`src/rtl/display_scan_controller_if.sv`:
```
// Load handshake and display drive bundle for display_scan_controller.
// Registered outputs; load_ready low while a shadow word is pending.
interface display_scan_controller_if;
    logic        enable;
    logic        load_valid;
    logic        load_ready;
    logic [15:0] load_data;
    logic [3:0]  digit_code;
    logic [3:0]  an;
    logic [1:0]  digit_sel;
    logic        frame_done;

    modport master (
        output enable, load_valid, load_data,
        input  load_ready, digit_code, an, digit_sel, frame_done
    );

    modport slave (
        input  enable, load_valid, load_data,
        output load_ready, digit_code, an, digit_sel, frame_done
    );
endinterface

```
`src/rtl/display_scan_controller.sv`:
```
// 4-digit seven-segment scan with shadow-buffered load; outputs registered, 1-cycle latency from enable.
// load_ready drops while a word is pending until the frame boundary; SCAN_DEADTIME_EN adds blanking slots.
module display_scan_controller #(
    parameter int CLK_DIV     = 50000,
    parameter int DEAD_CYCLES = 16
) (
    input  logic                       clk,
    input  logic                       rst,
    display_scan_controller_if.slave   bus
);
    localparam int CNT_N = (CLK_DIV > DEAD_CYCLES) ? CLK_DIV : DEAD_CYCLES;
    localparam int CW    = $clog2(CNT_N);
    localparam logic [CW-1:0] SHOW_LAST = CW'(CLK_DIV - 1);
`ifdef SCAN_DEADTIME_EN
    localparam logic [CW-1:0] DEAD_LAST = CW'(DEAD_CYCLES - 1);
`endif

    typedef enum logic [1:0] {S_IDLE, S_SHOW, S_DEAD} state_t;

    state_t          state_q, state_d;
    logic [1:0]      idx_q, idx_d;
    logic [CW-1:0]   cnt_q, cnt_d;
    logic [15:0]     dbuf_q, dbuf_d;
    logic [15:0]     shadow_q, shadow_d;
    logic            pend_q, pend_d;
    logic [3:0]      an_q, an_d;
    logic [3:0]      code_q, code_d;
    logic            fd_q, fd_d;
    logic            boundary;
    logic            accept;

    assign accept = bus.load_valid && !pend_q;

`ifdef SCAN_DEADTIME_EN
    assign boundary = (state_q == S_DEAD) && (idx_q == 2'd3) && (cnt_q == DEAD_LAST);
`else
    assign boundary = (state_q == S_SHOW) && (idx_q == 2'd3) && (cnt_q == SHOW_LAST);
`endif

    always_ff @(posedge clk or posedge rst) begin
        if (rst) begin
            state_q  <= S_IDLE;
            idx_q    <= 2'd0;
            cnt_q    <= '0;
            dbuf_q   <= 16'h0000;
            shadow_q <= 16'h0000;
            pend_q   <= 1'b0;
            an_q     <= 4'hF;
            code_q   <= 4'h0;
            fd_q     <= 1'b0;
        end else begin
            state_q  <= state_d;
            idx_q    <= idx_d;
            cnt_q    <= cnt_d;
            dbuf_q   <= dbuf_d;
            shadow_q <= shadow_d;
            pend_q   <= pend_d;
            an_q     <= an_d;
            code_q   <= code_d;
            fd_q     <= fd_d;
        end
    end

    always_comb begin
        state_d  = state_q;
        idx_d    = idx_q;
        cnt_d    = cnt_q + CW'(1);
        dbuf_d   = dbuf_q;
        shadow_d = shadow_q;
        pend_d   = pend_q;

        if (!bus.enable) begin
            state_d = S_IDLE;
            idx_d   = 2'd0;
            cnt_d   = '0;
        end else begin
            case (state_q)
                S_IDLE: begin
                    state_d = S_SHOW;
                    idx_d   = 2'd0;
                    cnt_d   = '0;
                end
                S_SHOW: begin
                    if (cnt_q == SHOW_LAST) begin
                        cnt_d = '0;
`ifdef SCAN_DEADTIME_EN
                        state_d = S_DEAD;
`else
                        idx_d   = idx_q + 2'd1;
`endif
                    end
                end
`ifdef SCAN_DEADTIME_EN
                S_DEAD: begin
                    if (cnt_q == DEAD_LAST) begin
                        state_d = S_SHOW;
                        idx_d   = idx_q + 2'd1;
                        cnt_d   = '0;
                    end
                end
`endif
                default: begin
                    state_d = S_IDLE;
                    idx_d   = 2'd0;
                    cnt_d   = '0;
                end
            endcase
        end

        // A word offered on the boundary cycle bypasses the shadow entirely.
        if (accept) begin
            if (boundary) begin
                dbuf_d = bus.load_data;
            end else begin
                shadow_d = bus.load_data;
                pend_d   = 1'b1;
            end
        end else if (pend_q && (boundary || state_q == S_IDLE)) begin
            dbuf_d = shadow_q;
            pend_d = 1'b0;
        end
    end

    // Outputs are precomputed from the next state so they register alongside it.
    always_comb begin
        an_d   = 4'hF;
        code_d = 4'h0;
        if (state_d == S_SHOW) begin
            an_d   = ~(4'b0001 << idx_d);
            code_d = dbuf_d[{idx_d, 2'b00} +: 4];
        end
`ifdef SCAN_DEADTIME_EN
        fd_d = (state_d == S_DEAD) && (idx_d == 2'd3) && (cnt_d == DEAD_LAST);
`else
        fd_d = (state_d == S_SHOW) && (idx_d == 2'd3) && (cnt_d == SHOW_LAST);
`endif
    end

    assign bus.an         = an_q;
    assign bus.digit_code = code_q;
    assign bus.digit_sel  = idx_q;
    assign bus.frame_done = fd_q;
    assign bus.load_ready = ~pend_q;
endmodule

```
`src/flat_wrapper.sv`:
```
// flat-port wrapper written by rule: the top's interface ports become plain ports
module display_scan_controller_flat 
#(
    parameter int CLK_DIV     = 50000,
    parameter int DEAD_CYCLES = 16
)
  (clk, rst, bus_enable, bus_load_valid, bus_load_data, bus_load_ready, bus_digit_code, bus_an, bus_digit_sel, bus_frame_done);
  display_scan_controller_if bus_i ();
  input  logic clk;
  input  logic rst;
  input wire logic [$bits(bus_i.enable)-1:0] bus_enable;
  input wire logic [$bits(bus_i.load_valid)-1:0] bus_load_valid;
  input wire logic [$bits(bus_i.load_data)-1:0] bus_load_data;
  output wire logic [$bits(bus_i.load_ready)-1:0] bus_load_ready;
  output wire logic [$bits(bus_i.digit_code)-1:0] bus_digit_code;
  output wire logic [$bits(bus_i.an)-1:0] bus_an;
  output wire logic [$bits(bus_i.digit_sel)-1:0] bus_digit_sel;
  output wire logic [$bits(bus_i.frame_done)-1:0] bus_frame_done;
  assign bus_i.enable = bus_enable;
  assign bus_i.load_valid = bus_load_valid;
  assign bus_i.load_data = bus_load_data;
  assign bus_load_ready = bus_i.load_ready;
  assign bus_digit_code = bus_i.digit_code;
  assign bus_an = bus_i.an;
  assign bus_digit_sel = bus_i.digit_sel;
  assign bus_frame_done = bus_i.frame_done;
  display_scan_controller #(.CLK_DIV(CLK_DIV), .DEAD_CYCLES(DEAD_CYCLES)) u_core (.clk(clk), .rst(rst), .bus(bus_i));
endmodule
```
`config.mk`:
```
export PLATFORM = asap7
export DESIGN_NAME = display_scan_controller_flat
export DESIGN_NICKNAME = d
export VERILOG_FILES = /design/src/rtl/display_scan_controller_if.sv /design/src/rtl/display_scan_controller.sv /design/src/flat_wrapper.sv
export SDC_FILE = /design/constraint.sdc
export NUM_CORES = 1
export LEC_CHECK = 0
export ABC_AREA = 1
export BUFFER_PORTS_ARGS = -buffer_cell BUFx4_ASAP7_75t_R
export CAP_MARGIN = 20
export CORE_ASPECT_RATIO = 0.6
export CORE_UTILIZATION = 55
export CORNER = BC
export CTS_CLUSTER_DIAMETER = 25
export DETAILED_ROUTE_END_ITERATION = 10
export GPL_ROUTABILITY_DRIVEN = 0
export PLACE_DENSITY_LB_ADDON = 0.15
export SLEW_MARGIN = 20
export SYNTH_ARGS = -nofsm -noshare
export SYNTH_HDL_FRONTEND = slang
export SYNTH_SLANG_ARGS = --single-unit
```
`constraint.sdc`:
```
# times in ps, capacitances in fF
create_clock -name clk -period 320 [get_ports clk]
set_input_delay 48 -clock clk [delete_from_list [all_inputs] [get_ports clk]]
set_output_delay 48 -clock clk [all_outputs]
set_load 5 [all_outputs]
```
==> results of run 1 <==
==> cell families (layout without fill, tap and decap cells) <==
kind of cell / count (synthesis) / count (layout)
compound gates: 96 / 96
xor+xnor: 3 / 3
flops: 61 / 61
other cells: 1 / 61
simple gates: 147 / 147
buf+inv: 90 / 129
==> registers in the layout (all words and copies together) (netlist names) <==
name,count
u_core.state_q,1
u_core.dbuf_q,16
u_core.bus.frame_done,1
u_core.bus.digit_sel,2
u_core.cnt_q,16
u_core.shadow_q,16
u_core.pend_q,1
u_core.bus.digit_code,4
u_core.bus.an,4
==> how the worst max path moves through the flow <==
stage / from / to / cells past startpoint / slack [ps]
3_5_place_dp: u_core.cnt_q[5] / u_core.bus.digit_code[1] / 12 / 53
5_1_grt: u_core.cnt_q[0] / u_core.bus.digit_code[1] / 11 / 39
2_1_floorplan: u_core.bus.digit_sel[1] / u_core.bus.digit_code[0] / 11 / 76
3_3_place_gp: u_core.bus.digit_sel[1] / u_core.shadow_q[2] / 8 / 56
6_report: u_core.cnt_q[5] / u_core.bus.digit_code[1] / 12 / 45
4_1_cts: u_core.cnt_q[0] / u_core.bus.digit_code[1] / 11 / 50
==> Yosys cell counts <==
cell                     number
NAND3x1_ASAP7_75t_R           4
AND4x1_ASAP7_75t_R            2
INVx1_ASAP7_75t_R            66
OAI21x1_ASAP7_75t_R          51
BUFx2_ASAP7_75t_R             8
BUFx6f_ASAP7_75t_R            1
AND2x2_ASAP7_75t_R           21
TIEHIx1_ASAP7_75t_R           1
OR2x2_ASAP7_75t_R             2
NAND2x2_ASAP7_75t_R           7
INVx4_ASAP7_75t_R             3
NOR2x2_ASAP7_75t_R            6
NAND3x2_ASAP7_75t_R           2
AND5x1_ASAP7_75t_R            2
INVx3_ASAP7_75t_R             1
NAND2x1_ASAP7_75t_R          35
AOI21x1_ASAP7_75t_R          24
XOR2x2_ASAP7_75t_R            3
NOR3x1_ASAP7_75t_R            4
DFFASRHQNx1_ASAP7_75t_R      61
BUFx4f_ASAP7_75t_R            1
AO21x1_ASAP7_75t_R           20
AOI211x1_ASAP7_75t_R          1
BUFx3_ASAP7_75t_R             5
AND3x1_ASAP7_75t_R           25
NOR2x1_ASAP7_75t_R           37
INVx2_ASAP7_75t_R             5
==> area by class of cell <==
type / instances / share of cell area [%]
Multi-Input combinational cell: 246 / 41.3
Sequential cell: 61 / 37.0
Timing Repair Buffer: 39 / 6.36
Inverter: 75 / 5.64
Tie cell: 61 / 4.26
Clock buffer: 15 / 2.84
Tap cell: 56 / 2.61
==> report_power, final <==
part | switching (mW) | internal [mW]
sequential | 0.0602 | 0.370
clock | 0.0986 | 0.134
combinational | 0.264 | 0.175
==> metal layers <==
layer	vias up	GRT usage [%]	wire length, um
M1	1374	-	-
M2	1989	25.5	437
M3	244	16.1	439
M4	24	3.76	134
M5	0	1.78	18
M6	0	0	0
M7	-	0	0
==> stage by stage <==
step	hold WS [ps]	total power [mW]	cells	cell area, um^2	utilization (%)
2_1_floorplan	45.7	0.807	458	56.4	-
6_report	10.3	1.10	553	62.6	64.9
3_5_place_dp	47.3	0.874	538	60.8	63.1
5_1_grt	7.74	1.14	553	62.6	64.9
3_3_place_gp	47.6	0.866	538	60.8	63.1
4_1_cts	9.31	1.11	553	62.6	64.9
==> metrics.cfg, run 1 <==
[setup_path]
r2r_cells = 12
cpLargestDelayFamily = simple AND/OR/NAND/NOR gates
timing.critical_path.buf_inv = 2
slowest_cell_on_the_critical_path = DFFASRHQNx1_ASAP7_75t_R
chain_of_cells_forming_the_critical_path = INVx1, NOR2x1, NAND2x1, NOR2x1, NAND3x2, AOI21x1, BUFx6f, OAI21x1, OAI21x1, NOR2x1, NOR2x1, NAND2x2
setup.worst_path.class = flip-flop to flip-flop
cp.arrival_ps = 307
critical_path_required_ps = 352
rr_endpoint = u_core.bus.digit_code[1]
critical_path.max_stage_delay_ps = 56
critPathMostFrequentCell = NOR2x1_ASAP7_75t_R
reg2reg_slack_ps = 45
critical_path.endpoint_type = flip-flop
timing.critical_path.fanout_max = 20
timing.critical_path.from_type = flip-flop
worstReg2RegStart = u_core.cnt_q[5]

[logic_synthesis]
synthCells = 398
yosys_synthesis_warning_count = 1
count_of_cell_types_in_the_netlist = 27
synthSimpleGateAreaFrac_pct = 27.3
synth_xor_xnor_area_share_pct = 0.894
synth-seq-cells = 61
dominant_combinational_cell_family_by_area_after_synthesis = simple AND/OR/NAND/NOR gates
netlist_area_um2 = 53.8
synth-compound-area-share_pct = 19.8
synth_seq_area_share_pct = 43.0
synth-adder-area-share_pct = 0
synth_top_area_cell = DFFASRHQNx1_ASAP7_75t_R
postSynthAreaPerCell_um2 = 0.135
synth_top_cell_area_share_pct = 43.0
synth.area.top_cells = DFFASRHQNx1_ASAP7_75t_R (43%), OAI21x1_ASAP7_75t_R (11%), NOR2x1_ASAP7_75t_R (6.0%), NAND2x1_ASAP7_75t_R (5.7%), INVx1_ASAP7_75t_R (5.4%)

[route]
vias_per_cell = 6.57
totalWireLength_mm = 1.03
post_drt_wl_per_cell_um = 1.86
routed-via-count = 3631
detailedRoute.firstPassIterationCount = 4
detailedRoute.firstIterationViolations = 39
drcViolationCount = 0
postRouteAntennaNets = 0

[sta]
finalWorstSetupSlack_ps = 44.7
finalCritPeriodShare_pct = 86.0
finalHoldViolations = 0
clock_skew_ps = 2.44
total_negative_slack_for_setup_checks_ps = 0
final_period_minus_worst_setup_slack_ps = 275
rsz0062_at_grt = no
worst_margin_slew_ps = 104
final_max_slew_viol_count = 0
worst_slew_margin_rel_pct = 67.6
maxClockFrequency_ghz = 3.63
finalSetupViolCount = 0

[global_routing]
grt_pass1_vias = 3269
grt_start_max_net_pins = 34
grt_first_pass_wirelength_mm = 1.67
globalRouteOverflowTotal = 0
globalRouteTotalUtil_pct = 9.54

[flow_run]
reported_max_cap_violation_count = 0

[worst_hold_path]
hp-start = bus_enable
min_to = u_core.state_q[0]
holdCritPathClass = primary input to flip-flop
min_delay_path_depth = 1

[final_layout]
leading_cell_type_in_the_layout_fill_and_taps_excluded = INVx1_ASAP7_75t_R
layout.cells.most_common_list = INVx1_ASAP7_75t_R (65), DFFASRHQNx1_ASAP7_75t_R (61), TIEHIx1_ASAP7_75t_R (61), OAI21x1_ASAP7_75t_R (51), BUFx4_ASAP7_75t_R (40)
diodes = 0
finalNetCount = 513
n_fill_cell = 526
multi_input_comb_area_um2 = 25.9
layout-drive-gt1-share_pct = 21.1
area_growth_syn_to_layout_pct = 16.3
seq_area_um2 = 23.1

[placement]
buffers_on_ports = 31
place_ws_ps = 53.4
hpwlAfterDp_um = 779

[cts]
cts_hold_repair.buffers = 0
clockBufferDepth = 2
worstSkewPairLatency_ps = 45
cts_num_sinks = 61
cts.clk_slew.worst_paths_ps = 14
cts_inserted_buffers = 9
post-cts-setup-buffer-count = 0
htree_levels = 3
buffer_type_at_the_clock_tree_root = BUFx4_ASAP7_75t_R
post_cts_resize_count = 0
tritoncts_clock_tree = done

[pwr]
worst_ir_drop_vdd_mv = 5.58
cellPowerDensity_mw_per_mm2 = 17600
power.leakage_nw = 29.7

[floorplan]
placement_row_count = 28
top_level_ports = 32
die-height_um = 9.66
floorplan_die_area_um2 = 143
core_area_um2 = 96.3
floorplan.initialDensity_pct = 55.9
die_width_um = 14.8

[status]
outcome = complete, no violations

Note: power is estimated with default switching activity, not from simulation.
==> run 2, diff against run 1 <==
HOLD_SLACK_MARGIN = 12.0   (was default)
SETUP_SLACK_MARGIN = 30.0   (was default)
clock period = 285 ps   (was 320 ps; I/O delays follow)
==> run 2 against run 1 <==
  * Core utilization up 1.3 points
  * Combinational power is 13% higher
  * Clock-buffer cell count decreased by 3
  * Via count grew 0.33%
  * Sequential power up 12%
  * Critical endpoint is now u_core.bus.digit_code[3]
  * Highest routed layer unchanged
==> metrics.cfg, run 2 (synthesis results as in run 1) <==
[setup_path]
crit_cells = 12  ; unchanged
critical_path_required_ps = 318  ; -34 ps
timing.critical_path.from_type = flip-flop
chain_of_cells_forming_the_critical_path = NOR2x2, NAND2x2, INVx3, NAND2x1, NOR3x1, BUFx6f, AOI21x1, OAI21x1, OAI21x1, NOR2x1, NOR2x1, NAND2x2
timing.critical_path.fanout_max = 33  ; +65%
slowest_cell_on_the_critical_path = DFFASRHQNx1_ASAP7_75t_R
worstReg2RegStart = u_core.cnt_q[0]
rr_endpoint = u_core.bus.digit_code[3]
r2r_cells = 12  ; unchanged
timing.critical_path.buf_inv = 2  ; unchanged
setup.worst_path.class = flip-flop to flip-flop
reg2reg_slack_ps = 36  ; -8 ps
critical_path.max_stage_delay_ps = 57  ; about the same
cpLargestDelayFamily = simple AND/OR/NAND/NOR gates
critical_path.endpoint_type = flip-flop
cp.arrival_ps = 282  ; -25 ps

[final_layout]
n_fill_cell = 507  ; -3.6%
leading_cell_type_in_the_layout_fill_and_taps_excluded = INVx1_ASAP7_75t_R
final_design_area_no_fill_um2 = 63.8  ; +2.0%
reg_top3 = u_core.cnt_q: 16 flops, u_core.dbuf_q: 16 flops, u_core.shadow_q: 16 flops
layout-drive-gt1-share_pct = 23.9  ; +2.7 points
area_growth_syn_to_layout_pct = 18.6
layout.cells.most_common_list = INVx1_ASAP7_75t_R (63), DFFASRHQNx1_ASAP7_75t_R (61), TIEHIx1_ASAP7_75t_R (61), OAI21x1_ASAP7_75t_R (51), BUFx4_ASAP7_75t_R (40)
finalNetCount = 522  ; +1.8%
diodes = 0  ; unchanged

[placement]
postPlaceCellArea_um2 = 60.9  ; +0.24%
place_ws_ps = 28.3  ; -25.1 ps
buffers_on_ports = 31  ; unchanged
hpwlAfterDp_um = 760  ; -2.5%

[pwr]
switchingPower_uw = 491  ; +16%
worst_ir_drop_vdd_mv = 4.39  ; -21%
power_frac_clock_pct = 21.4  ; +0.3 points
pwr-share-seq_pct = 38.8  ; -0.2 points
cellPowerDensity_mw_per_mm2 = 19500  ; +11%
totalPowerFinal_mw = 1.25  ; +13%
power.leakage_nw = 31.4  ; +5.8%
combinational_share_of_power_pct = 39.9  ; about the same
intPower_uw = 754  ; +11%
switching_part_of_the_total_pct = 39.5  ; +1.1 points

[worst_hold_path]
min_delay_path_depth = 2  ; +1
min_to = u_core.state_q[0]
hp-start = bus_enable
holdCritPathClass = primary input to flip-flop

[floorplan]
core_area_um2 = 96.3  ; unchanged
die_width_um = 14.8  ; unchanged
floorplan.initialDensity_pct = 55.9  ; unchanged
placement_row_count = 28  ; unchanged
floorplan_die_area_um2 = 143  ; unchanged
die-height_um = 9.66  ; unchanged
top_level_ports = 32  ; unchanged

[cts]
cts_num_sinks = 61  ; unchanged
cts_inserted_buffers = 9  ; unchanged
worstSkewPairLatency_ps = 46  ; about the same
cts.clk_slew.worst_paths_ps = 16  ; +2 ps
htree_levels = 3  ; unchanged
tritoncts_clock_tree = done
buffer_type_at_the_clock_tree_root = BUFx4_ASAP7_75t_R
clockBufferDepth = 2  ; unchanged

[global_routing]
globalRouteTotalUtil_pct = 9.44  ; -0.11 points
routing_usage_on_m3_pct = 15.7  ; -0.41 points
globalRouteOverflowTotal = 0  ; unchanged
global_route.usage.m4_pct = 3.48  ; -0.28 points
grt.busiest_layer = M2
grt_pass1_vias = 3301  ; +0.98%
groute.layer.m2.usage_pct = 25.5  ; -0.040 points
grt_first_pass_wirelength_mm = 1.63  ; -1.9%
grt_start_max_net_pins = 34  ; unchanged

[status]
outcome = complete, no violations

[sta]
worst_slew_margin_rel_pct = 72.8  ; +5.1 points
maxClockFrequency_ghz = 4.02  ; +11%
final_period_minus_worst_setup_slack_ps = 249  ; -26.5 ps
total_negative_slack_for_setup_checks_ps = 0  ; unchanged
finalHoldViolations = 0  ; unchanged
final_max_slew_viol_count = 0  ; unchanged
finalSetupViolCount = 0  ; unchanged
rsz0062_at_grt = yes
worst_margin_slew_ps = 87.2  ; -16.4 ps
finalCritPeriodShare_pct = 87.3  ; +1.3 points
clock_skew_ps = 2.84  ; +0.401 ps
finalWorstSetupSlack_ps = 36.2  ; -8.50 ps

[route]
routed-via-count = 3643  ; +0.33%
detailedRoute.firstIterationViolations = 42  ; +7.7%
postRouteAntennaNets = 0  ; unchanged
vias_per_cell = 6.47  ; -1.5%
drcViolationCount = 0  ; unchanged
detailedRoute.firstPassIterationCount = 4  ; unchanged
totalWireLength_mm = 1.01  ; -2.4%
post_drt_wl_per_cell_um = 1.79  ; -4.2%

[flow_run]
reported_max_cap_violation_count = 0  ; unchanged

[run 2: worst max-delay path by stage]
stage	slack, ps	endpoint	from
global placement	31	u_core.bus.frame_done	u_core.cnt_q[0]
finish	36	u_core.bus.digit_code[3]	u_core.cnt_q[0]
detailed placement	28	u_core.bus.frame_done	u_core.cnt_q[0]
CTS	35	u_core.bus.digit_code[0]	u_core.cnt_q[0]
global route	28	u_core.bus.digit_code[0]	u_core.cnt_q[0]
floorplan	41	u_core.bus.digit_code[0]	u_core.bus.digit_sel[1]
[run 2: repair_timing]
item                                    4_1_cts  5_1_grt
setup buffers                                 0        7
resized for setup                             2        6
hold buffers                                  1        0
pin swaps                                     0        3
endpoints found under the setup margin        3        5
endpoints found under the hold margin         1        0
[run 2: area by class of cell]
cell class | count | area [um^2] | share of cell area [%]
Timing Repair Buffer | 48 | 4.81 | 7.54
Tap cell | 56 | 1.63 | 2.56
Tie cell | 61 | 2.67 | 4.18
Multi-Input combinational cell | 246 | 26.2 | 41.0
Inverter | 75 | 3.56 | 5.58
Clock buffer | 12 | 1.50 | 2.35
Clock inverter | 4 | 0.350 | 0.548
Sequential cell | 61 | 23.1 | 36.2
[run 2: power by group through the flow]
stage	Sequential [mW]	Clock [mW]	Combinational, mW
floorplan	0.489	0	0.417
CTS	0.484	0.268	0.493
finish	0.483	0.266	0.497
global route	0.488	0.277	0.522
global placement	0.489	0	0.483
detailed placement	0.491	0	0.491
[run 2: layer usage]
layer  share of wire, %  wire length, um
M7                    0                0
M6                    0                0
M5                  1.8               18
M4                   11              109
M3                   43              435
M2                   44              441
[run 2: metrics by stage]
step                instances  util (%)  hold slack (ps)
detailed placement        539      63.2             47.3
CTS                       556      65.3             13.4
floorplan                 458         -             40.4
finish                    563      66.2             15.3
global route              563      66.2             12.6
global placement          539      63.2             47.2
